### config.mk
export PLATFORM = ihp-sg13g2
export DESIGN_NAME = zone_scan_controller
export DESIGN_NICKNAME = d
export VERILOG_FILES = /design/src/rtl/fire_pkg.sv /design/src/rtl/scan_tick_gen.sv /design/src/rtl/zone_scan_controller.sv
export SDC_FILE = /design/constraint.sdc
export NUM_CORES = 1
export LEC_CHECK = 0
export BUFFER_PORTS_ARGS = -buffer_cell sg13g2_buf_2
export CORE_UTILIZATION = 55
export CTS_CLUSTER_DIAMETER = 100
export CTS_CLUSTER_SIZE = 4
export DETAILED_ROUTE_END_ITERATION = 12
export GPL_ROUTABILITY_DRIVEN = 0
export PLACE_DENSITY = 0.78
export SYNTH_ARGS = -nofsm -noshare
export SYNTH_HDL_FRONTEND = slang
export SYNTH_SLANG_ARGS = --single-unit
### constraint.sdc
create_clock -name clk -period 2.88 [get_ports clk]
set_input_delay 0.144 -clock clk [delete_from_list [all_inputs] [get_ports clk]]
set_output_delay 0.144 -clock clk [all_outputs]
set_load 0.02 [all_outputs]
### src/rtl/fire_pkg.sv
// Shared types and constants for the fire-zone scanning blocks.
package fire_pkg;

   typedef enum logic [1:0] {
      ST_IDLE,
      ST_REQ,
      ST_EVAL
   } scan_state_e;

   typedef logic [15:0] temp_t;

   localparam temp_t DEFAULT_THRESHOLD = 16'd500;

   function automatic int unsigned zone_idx_w(input int unsigned n);
      return (n > 1) ? $clog2(n) : 1;
   endfunction

endpackage

### src/rtl/scan_tick_gen.sv
// Free-running divider: one-cycle tick every SCAN_DIV clock cycles.
module scan_tick_gen #(
   parameter int unsigned SCAN_DIV = 5_000_000
) (
   input  logic clk,
   input  logic reset,
   output logic tick
);

   localparam int unsigned CW = (SCAN_DIV > 1) ? $clog2(SCAN_DIV) : 1;

   logic [CW-1:0] cnt_q, cnt_d;
   logic          tick_q, tick_d;

   always_comb begin
      cnt_d  = cnt_q + CW'(1);
      tick_d = 1'b0;
      if (cnt_q == CW'(SCAN_DIV - 1)) begin
         cnt_d  = '0;
         tick_d = 1'b1;
      end
   end

   always_ff @(posedge clk or posedge reset) begin
      if (reset) begin
         cnt_q  <= '0;
         tick_q <= 1'b0;
      end else begin
         cnt_q  <= cnt_d;
         tick_q <= tick_d;
      end
   end

   assign tick = tick_q;

endmodule

### src/rtl/zone_scan_controller.sv
// Round-robin sample sequencer over fire zones with per-zone alarm
// confirmation and missing-ack fault detection.
module zone_scan_controller
   import fire_pkg::*;
#(
   parameter int unsigned NUM_ZONES   = 4,
   parameter int unsigned SCAN_DIV    = 5_000_000,
   parameter int unsigned ACK_TIMEOUT = 255,
   parameter temp_t       THRESHOLD   = DEFAULT_THRESHOLD,
   parameter int unsigned CONFIRM     = 3,
   parameter int unsigned FAULT_LIMIT = 3
) (
   input  logic                                clk,
   input  logic                                reset,
   output logic                                sample_req,
   output logic [zone_idx_w(NUM_ZONES)-1:0]    sample_zone,
   input  logic                                sample_ack,
   input  logic [15:0]                         sample_data,
   input  logic                                alarm_clear,
   output logic                                alarm,
   output logic [NUM_ZONES-1:0]                alarm_zones,
   output logic [NUM_ZONES-1:0]                fault_zones,
   output logic [15:0]                         display,
   output logic [zone_idx_w(NUM_ZONES)-1:0]    display_zone
);

   localparam int unsigned ZW  = zone_idx_w(NUM_ZONES);
   localparam int unsigned WW  = $clog2(ACK_TIMEOUT + 1);
   localparam int unsigned CFW = $clog2(CONFIRM + 1);
   localparam int unsigned MW  = $clog2(FAULT_LIMIT + 1);

   logic tick;

   scan_tick_gen #(
      .SCAN_DIV (SCAN_DIV)
   ) u_tick (
      .clk   (clk),
      .reset (reset),
      .tick  (tick)
   );

   scan_state_e          state_q, state_d;
   logic [ZW-1:0]        zone_q, zone_d;
   logic [WW-1:0]        wait_q, wait_d;
   logic                 pending_q, pending_d;
   logic                 hit_q, hit_d;
   temp_t                data_q, data_d;
   logic [CFW-1:0]       conf_q [NUM_ZONES];
   logic [CFW-1:0]       conf_d [NUM_ZONES];
   logic [MW-1:0]        miss_q [NUM_ZONES];
   logic [MW-1:0]        miss_d [NUM_ZONES];
   logic [NUM_ZONES-1:0] alarm_zones_q, alarm_zones_d;
   logic [NUM_ZONES-1:0] fault_zones_q, fault_zones_d;
   temp_t                display_q, display_d;
   logic [ZW-1:0]        display_zone_q, display_zone_d;
   logic                 alarm_q, alarm_d;

   always_comb begin
      state_d        = state_q;
      zone_d         = zone_q;
      wait_d         = wait_q;
      pending_d      = pending_q;
      hit_d          = hit_q;
      data_d         = data_q;
      conf_d         = conf_q;
      miss_d         = miss_q;
      alarm_zones_d  = alarm_zones_q;
      fault_zones_d  = fault_zones_q;
      display_d      = display_q;
      display_zone_d = display_zone_q;

      // Operator clear goes first so a same-cycle EVAL set overrides it.
      for (int unsigned i = 0; i < NUM_ZONES; i++) begin
         if (alarm_clear && (conf_q[i] == '0)) alarm_zones_d[i] = 1'b0;
      end

      case (state_q)
         ST_IDLE: begin
            if (tick || pending_q) begin
               state_d   = ST_REQ;
               zone_d    = '0;
               wait_d    = '0;
               pending_d = 1'b0;
            end
         end
         ST_REQ: begin
            pending_d = pending_q | tick;
            if (sample_ack) begin
               data_d  = sample_data;
               hit_d   = 1'b1;
               state_d = ST_EVAL;
            end else if (wait_q == WW'(ACK_TIMEOUT - 1)) begin
               hit_d   = 1'b0;
               state_d = ST_EVAL;
            end else begin
               wait_d = wait_q + WW'(1);
            end
         end
         ST_EVAL: begin
            pending_d = pending_q | tick;
            for (int unsigned i = 0; i < NUM_ZONES; i++) begin
               if (zone_q == ZW'(i)) begin
                  if (hit_q) begin
                     miss_d[i]        = '0;
                     fault_zones_d[i] = 1'b0;
                     display_d        = data_q;
                     display_zone_d   = zone_q;
                     if (data_q >= THRESHOLD) begin
                        if (conf_q[i] != CFW'(CONFIRM)) conf_d[i] = conf_q[i] + CFW'(1);
                        if (conf_d[i] == CFW'(CONFIRM)) alarm_zones_d[i] = 1'b1;
                     end else begin
                        conf_d[i] = '0;
                     end
                  end else begin
                     if (miss_q[i] != MW'(FAULT_LIMIT)) miss_d[i] = miss_q[i] + MW'(1);
                     if (miss_d[i] == MW'(FAULT_LIMIT)) fault_zones_d[i] = 1'b1;
                  end
               end
            end
            if (zone_q < ZW'(NUM_ZONES - 1)) begin
               zone_d  = zone_q + ZW'(1);
               wait_d  = '0;
               state_d = ST_REQ;
            end else begin
               state_d = ST_IDLE;
            end
         end
         default: state_d = ST_IDLE;
      endcase

      alarm_d = |alarm_zones_d;
   end

   always_ff @(posedge clk or posedge reset) begin
      if (reset) begin
         state_q        <= ST_IDLE;
         zone_q         <= '0;
         wait_q         <= '0;
         pending_q      <= 1'b0;
         hit_q          <= 1'b0;
         data_q         <= '0;
         conf_q         <= '{default: '0};
         miss_q         <= '{default: '0};
         alarm_zones_q  <= '0;
         fault_zones_q  <= '0;
         display_q      <= '0;
         display_zone_q <= '0;
         alarm_q        <= 1'b0;
      end else begin
         state_q        <= state_d;
         zone_q         <= zone_d;
         wait_q         <= wait_d;
         pending_q      <= pending_d;
         hit_q          <= hit_d;
         data_q         <= data_d;
         conf_q         <= conf_d;
         miss_q         <= miss_d;
         alarm_zones_q  <= alarm_zones_d;
         fault_zones_q  <= fault_zones_d;
         display_q      <= display_d;
         display_zone_q <= display_zone_d;
         alarm_q        <= alarm_d;
      end
   end

   assign sample_req   = (state_q == ST_REQ);
   assign sample_zone  = zone_q;
   assign alarm        = alarm_q;
   assign alarm_zones  = alarm_zones_q;
   assign fault_zones  = fault_zones_q;
   assign display      = display_q;
   assign display_zone = display_zone_q;

endmodule

==> Flow_metrics.wiki, run 1 <==
{| class="wikitable"
! Metric !! Value
|-
| Result of the run || finished with violations
|-
| Violated checks || fanout limit
|-
| RSZ-0062 raised after global routing || false
|-
| Via count of the routed design || 2,891
|-
| Number of flip-flops and latches in the synthesized netlist || 97
|-
| Combined area of the multi-input logic cells || 2629 sq um
|-
| Effective utilization at floorplan || 0.5722
|-
| Io pins || 50
|-
| Pre-CTS setup slack || approximately 1300 ps
|-
| Pins over their fanout limit || 1
|-
| Data arrival, critical path || around 1800 ps
|-
| Wire length of the first global-routing pass || 19.29 mm
|-
| Proportion of synthesized chip area in sequential cells || 0.6279
|-
| Routed length per instance || 24.59 um
|-
| Mean post-synth cell area || between 20 and 25 sq um
|-
| Net count of the finished layout || 480
|-
| Critical path class || reg -> reg
|-
| Core Rows || 30
|-
| Worst Max-Slew Pin Slew || 537.2 ps
|-
| Endpoints failing hold || 0
|-
| Maximum level of the CTS H-tree || 4
|-
| Reg clk slew, reported paths || 40 ps
|-
| Leak pwr || 335.6 nW
|-
| Final HPWL DP || 8.405 mm
|-
| Post-synthesis cell count || around 360
|-
| Die ar. || 23,200 sq um
|-
| Cell chosen for the clock root || sg13g2_buf_4
|-
| Number of antenna-violating nets in the routed design || 0
|-
| Overall routed net length || 11.63 mm
|-
| Antenna violations before repair || 0
|-
| Setup Viol. Count Final || 0
|-
| Die outline height || between 150 and 200 um
|-
| Core region area || 13,230 sq um
|-
| Number of instances resized during post-cts repair || 0
|-
| Maximum clock frequency || 626.4 MHz
|-
| Setup Skew || 4.160 ps
|-
| Num tapcells || 0
|-
| Warnings, synthesis || 1
|-
| Post-detailed-route via-to-cell ratio || 6.112
|-
| Remaining global-route overflow || 0
|-
| Total routing usage reported by global routing || 0.07168
|-
| Fraction of layout cells with a size suffix above 1 || 0.1480
|-
| Number of buffers created by CTS || 17
|-
| CP Capture Type || register
|-
| Critical path required time || 3090 ps
|-
| Filler cells || 596
|-
| Number of buffers on the longest clock path || 2
|-
| Power Density || 434.4 nW/um^2
|-
| DRC marker count from the first detailed-route iteration || a little under 200
|-
| Synthesized netlist net count || 379
|-
| WHS Path Cells || 3
|-
| Number of port buffers || around 50
|-
| Depth of the worst register-to-register path || 5
|-
| Horizontal die dimension || 152.3 um
|-
| Clock tree from TritonCTS || built
|-
| Leading cell types in the layout, fill and taps excluded || 97 x sg13g2_dfrbpq_1, 50 x sg13g2_buf_2, 40 x sg13g2_mux2_1, 33 x sg13g2_inv_1, 33 x sg13g2_nor2_1
|-
| Detailed Routing Iterations Pass 1 || 4
|-
| Maximum fanout encountered on the critical timing path || 7
|-
| Post-synthesis instance area || 7568 sq um
|-
| Worst-skew pair later-pin latency || 340 ps
|-
| Number of distinct library cells after synthesis || 28
|-
| Final critical-path share of the clock period || 0.5543
|-
| Number of slew-limit violations in the final report || 0
|-
| Commonest non-fill, non-tap cell in the layout || sg13g2_dfrbpq_1
|-
| Largest net degree at the start of global routing || 17
|-
| Number of max-cap violations || 0
|-
| Sequential cell area || 4752 sq um
|-
| Maximum resistive drop on vdd || around 0.0063 V
|-
| Launching element type of the critical path || register
|-
| Post-layout minimum cycle time || 1596 ps
|-
| Final setup TNS || 0 ps
|-
| Worst path setup slack after routing || 1284 ps
|-
| Layout-stage area growth over the synthesis result || 16.83%
|-
| CTS sink cnt || 97
|-
| Remaining max-slew budget at the tightest pin || 0.7858
|-
| Number of DRC violations after detailed routing || 0
|-
| Ant diodes || 0
|-
| Via count of the first global-routing pass || about 3,000
|-
| Hold crit path type || in -> reg
|}
-- flip-flops by register name (all words and copies together) (netlist names) --
| signal | flops |
|---|---|
| hit_q | 1 |
| data_q | 16 |
| fault_zones | 4 |
| conf_q | 8 |
| alarm | 1 |
| display | 16 |
| u_tick.cnt_q | 23 |
| display_zone | 2 |
| state_q | 2 |
| miss_q | 8 |
| u_tick.tick | 1 |
| alarm_zones | 4 |
| sample_zone | 2 |
| wait_q | 8 |
| pending_q | 1 |
-- power breakdown --
| part | switching [mW] | internal, mW |
|---|---|---|
| Clock | 0.338 | 0.435 |
| Sequential | 0.141 | 2.26 |
| Combinational | 0.326 | 0.343 |
-- cells in the mapped netlist (all sizes together) --
| cell | instances | area [sq um] |
|---|---|---|
| nand2 | 28 | 203.2 |
| or3 | 1 | 12.70 |
| nor2 | 33 | 239.5 |
| and3 | 3 | 38.10 |
| nand2b | 9 | 87.09 |
| xor2 | 14 | 203.2 |
| a22oi | 4 | 43.39 |
| o21ai | 19 | 172.4 |
| or2 | 2 | 19.96 |
| nand4 | 10 | 108.9 |
| xnor2 | 13 | 188.7 |
| nor4 | 10 | 108.9 |
| nor3 | 9 | 88.91 |
| or4 | 2 | 29.03 |
| a21oi | 19 | 172.4 |
| dfrbpq | 97 | 4752 |
| buf | 8 | 88.91 |
| and2 | 1 | 9.072 |
| inv | 18 | 97.98 |
| nand3 | 14 | 127.0 |
| mux2 | 40 | 725.8 |
| and4 | 1 | 14.52 |
| nor2b | 4 | 36.29 |
-- metrics by stage --
stage | power [mW] | cell area [sq um] | utilization | std cells | hold WS [ps]
2_1_floorplan | 2.851 | 7568 | - | 359 | 260.0
3_3_place_gp | 3.052 | 8107 | 0.6129 | 425 | 270.0
3_5_place_dp | 3.077 | 8107 | 0.6129 | 425 | 278.8
4_1_cts | 3.864 | 8809 | 0.6660 | 471 | 0.6616
5_1_grt | 4.001 | 8842 | 0.6685 | 473 | 40.88
6_report | 3.841 | 8842 | 0.6685 | 473 | 49.85
-- cell type report --
| type | instances | share of cell area |
|---|---|---|
| flip-flops and latches | 97 | 0.5375 |
| multi-input cells | 236 | 0.2974 |
| repair buffers | 90 | 0.1006 |
| clock buffers | 17 | 0.04433 |
| inverters | 18 | 0.01108 |
| clock inverters | 15 | 0.009235 |
-- cells by family (layout without fill, tap and decap cells) --
| kind of cell | count (synthesis) | after routing | synth area share |
|---|---|---|---|
| DFF | 97 | 97 | 0.6279 |
| muxes | 40 | 40 | 0.09590 |
| buffers and inverters | 26 | 140 | 0.02469 |
| AOI/OAI and AO/OA | 42 | 42 | 0.05129 |
| and+or+nand+nor | 127 | 127 | 0.1484 |
| xor gates and xnor gates | 27 | 27 | 0.05179 |
-- repair_timing --
action,4_1_cts,5_1_grt
hold buffers,14,2
setup buffers,0,0
endpoints found under the hold margin,14,2
-- per-layer routing --
layer   share of wire  track usage  wire, um  up-vias
Metal2           0.55       0.1862      6362     1322
Metal1              -            -         -     1538
Metal4          0.013            0       151        0
Metal5              0            0         0        -
Metal3           0.44       0.1097      5119       31
-- worst max-delay path: stages, from the launching register on --
cell	delay, ps
sg13g2_dfrbpq_1	230
sg13g2_nand4_1	340
sg13g2_nor3_2	290
sg13g2_nand4_1	340
sg13g2_or3_1	200
sg13g2_a21oi_1	70
-- path summary, 6_finish.rpt --
check                                           from                          to  slack, ps
max reg2reg                u_tick.cnt_q[0]$_DFF_PP0_  u_tick.cnt_q[19]$_DFF_PP0_       1280
min in group asynchronous                      reset  u_tick.cnt_q[10]$_DFF_PP0_        140
max                        u_tick.cnt_q[0]$_DFF_PP0_  u_tick.cnt_q[19]$_DFF_PP0_       1280
min                                       sample_ack      state_q[1]$_DFFE_PP0P_         50
min reg2reg                u_tick.cnt_q[5]$_DFF_PP0_   u_tick.cnt_q[5]$_DFF_PP0_        290
max in group asynchronous                      reset     display[10]$_DFFE_PP0P_       1890
Note: power is estimated with default switching activity, not from simulation.
==> run 2: changes to the inputs <==
--- a/config.mk
+++ b/config.mk
@@ -6,12 +6,12 @@
 export NUM_CORES = 1
 export LEC_CHECK = 0
 export BUFFER_PORTS_ARGS = -buffer_cell sg13g2_buf_2
-export CORE_UTILIZATION = 55
+export CORE_UTILIZATION = 52
 export CTS_CLUSTER_DIAMETER = 100
 export CTS_CLUSTER_SIZE = 4
 export DETAILED_ROUTE_END_ITERATION = 12
 export GPL_ROUTABILITY_DRIVEN = 0
-export PLACE_DENSITY = 0.78
+export PLACE_DENSITY = 0.77
 export SYNTH_ARGS = -nofsm -noshare
 export SYNTH_HDL_FRONTEND = slang
 export SYNTH_SLANG_ARGS = --single-unit
==> constraint.sdc (replaced) <==
create_clock -name clk -period 1.4 [get_ports clk]
set_input_delay 0.07 -clock clk [delete_from_list [all_inputs] [get_ports clk]]
set_output_delay 0.07 -clock clk [all_outputs]
set_load 0.02 [all_outputs]
==> run 2 against run 1 <==
The flow still finishes with violations (fanout limit). Maximum frequency grew 27%. Sequential cell count is the same. Worst setup slack lost 1100 ps. Cell area grew 2.1%.
==> Flow_metrics.wiki, run 2 (synthesized netlist as in run 1, its figures left out) <==
{| class="wikitable"
! Metric !! Value
|-
| Number of buffers on the longest clock path || 2
|-
| Clock tree from TritonCTS || built
|-
| Core region area || 14,060 sq um
|-
| Filler cells || approximately 650
|-
| Data arrival, critical path || 1460 ps
|-
| Commonest non-fill, non-tap cell in the layout || sg13g2_dfrbpq_1
|-
| Maximum resistive drop on vdd || 0.009727 V
|-
| Die ar. || 24,220 sq um
|-
| Total routing usage reported by global routing || 0.07051
|-
| Pre-CTS setup slack || 44.36 ps
|-
| Core Rows || 31
|-
| Final HPWL DP || 8.847 mm
|-
| Critical path class || reg -> reg
|-
| Number of slew-limit violations in the final report || 0
|-
| Cell chosen for the clock root || sg13g2_buf_4
|-
| Reg clk slew, reported paths || around 40 ps
|-
| Cell area after placement || 8239 sq um
|-
| CP Capture Type || register
|-
| Number of max-cap violations || 0
|-
| Number of DRC violations after detailed routing || 0
|-
| Maximum level of the CTS H-tree || 4
|-
| Io pins || 50
|-
| DRT Metal2 WL || 6.674 mm
|-
| Ant diodes || 0
|-
| Remaining max-slew budget at the tightest pin || 0.8636
|-
| Via count of the first global-routing pass || 3,163
|-
| Setup Viol. Count Final || 0
|-
| Horizontal die dimension || 155.6 um
|-
| WHS Path Cells || 4
|-
| DRC marker count from the first detailed-route iteration || 188
|-
| Total power consumption of the routed design || a little under 8 mW
|-
| Final critical-path share of the clock period || 0.8956
|-
| Antenna violations before repair || 0
|-
| Routed length per instance || ~24 um
|-
| Maximum fanout encountered on the critical timing path || 5
|-
| Core occupancy in the finished layout || 0.6421
|-
| Number of antenna-violating nets in the routed design || 0
|-
| Worst path setup slack after routing || 146.1 ps
|-
| Wire length of the first global-routing pass || 19.66 mm
|-
| Worst-skew pair later-pin latency || 330 ps
|-
| Cell area after layout || 9028 sq um
|-
| Fraction of layout cells with a size suffix above 1 || 0.1478
|-
| Register ranked first by flip-flop count || u_tick.cnt_q
|-
| Endpoints failing hold || 0
|-
| Setup Skew || about 4.5 ps
|-
| Metal3 routed wirelength || approximately 5.2 mm
|-
| Detailed Routing Iterations Pass 1 || 4
|-
| Metal4 wire length || 176 um
|-
| Violated checks || fanout limit
|-
| Leak pwr || around 380 nW
|-
| Post-detailed-route via-to-cell ratio || approximately 6
|-
| Leading cell types in the layout, fill and taps excluded || 97 x sg13g2_dfrbpq_1, 50 x sg13g2_buf_2, 41 x sg13g2_buf_1, 40 x sg13g2_mux2_1, 33 x sg13g2_nor2_1
|-
| Remaining global-route overflow || 0
|-
| Depth of the worst register-to-register path || 6
|-
| Critical path required time || 1610 ps
|-
| Number of port buffers || 49
|-
| Number of buffers created by CTS || 17
|-
| Number of flip-flops under the largest register name || 23
|-
| Worst hold margin || roughly 35 ps
|-
| Launching element type of the critical path || register
|-
| Die outline height || 155.6 um
|-
| Net count of the finished layout || 501
|-
| Worst Max-Slew Pin Slew || around 340 ps
|-
| Power Density || 878.6 nW/um^2
|-
| RSZ-0062 raised after global routing || true
|-
| Post-layout minimum cycle time || 1254 ps
|-
| Largest net degree at the start of global routing || 17
|-
| Via count of the routed design || 2,977
|-
| Hold crit path type || in -> reg
|-
| Pins over their fanout limit || 1
|-
| Maximum clock frequency || around 800 MHz
|-
| Number of instances resized during post-cts repair || 0
|-
| CTS sink cnt || 97
|-
| Result of the run || finished with violations
|-
| Effective utilization at floorplan || 0.5382
|-
| Layout-stage area growth over the synthesis result || 19.30%
|-
| Num tapcells || 0
|-
| Overall routed net length || 12.05 mm
|}
[run 2: cell type report]
cell class	count	area, sq um	area share
inverters	18	99.79	0.01105
repair buffers	111	1074	0.1190
flip-flops and latches	97	4752	0.5263
clock buffers	17	391.9	0.04341
multi-input cells	236	2629	0.2912
clock inverters	15	81.65	0.009043
[run 2: worst paths after layout]
path / startpoint / endpoint / slack (ps)
max in group asynchronous: reset / data_q[15]$_DFFE_PP0P_ / 570
max reg2reg: u_tick.cnt_q[1]$_DFF_PP0_ / u_tick.cnt_q[19]$_DFF_PP0_ / 150
min reg2reg: u_tick.cnt_q[3]$_DFF_PP0_ / u_tick.cnt_q[3]$_DFF_PP0_ / 290
max: u_tick.cnt_q[1]$_DFF_PP0_ / u_tick.cnt_q[19]$_DFF_PP0_ / 150
min: alarm_clear / alarm_zones[2]$_DFF_PP0_ / 40
min in group asynchronous: reset / u_tick.cnt_q[19]$_DFF_PP0_ / 350
[run 2: per-stage QoR]
stage	instances	setup TNS [ps]
final	494	0
after floorplan	359	0
after CTS	492	0
after global placement	442	0
after detailed placement	442	0
after global routing	494	-74.83
[run 2: worst max-delay path, stage by stage (launching register included)]
cell and delay, ps:
sg13g2_dfrbpq_1 220, sg13g2_nand4_1 140, sg13g2_buf_4 120, sg13g2_nor3_2 110
sg13g2_nand4_1 280, sg13g2_or3_1 200, sg13g2_a21oi_1 70
[run 2: per-layer routing]
layer / GRT usage / up-vias / part of all wire
Metal3: 0.1103 / 51 / 0.43
Metal1: - / 1583 / -
Metal5: 0 / - / 0.00025
Metal2: 0.1795 / 1341 / 0.55
Metal4: 0 / 2 / 0.015
[run 2: where the power goes]
part | switching (mW) | total, mW | internal, mW
clock network | 0.685 | 1.58 | 0.894
registers | 0.297 | 4.94 | 4.64
logic | 0.682 | 1.41 | 0.729
total | 1.66 | 7.93 | 6.27
[run 2: what timing repair did]
action / CTS / global route
setup buffers: 0 / 2
hold buffers: 18 / 0
endpoints found under the hold margin: 20 / 0
setup endpoints to repair: 0 / 7
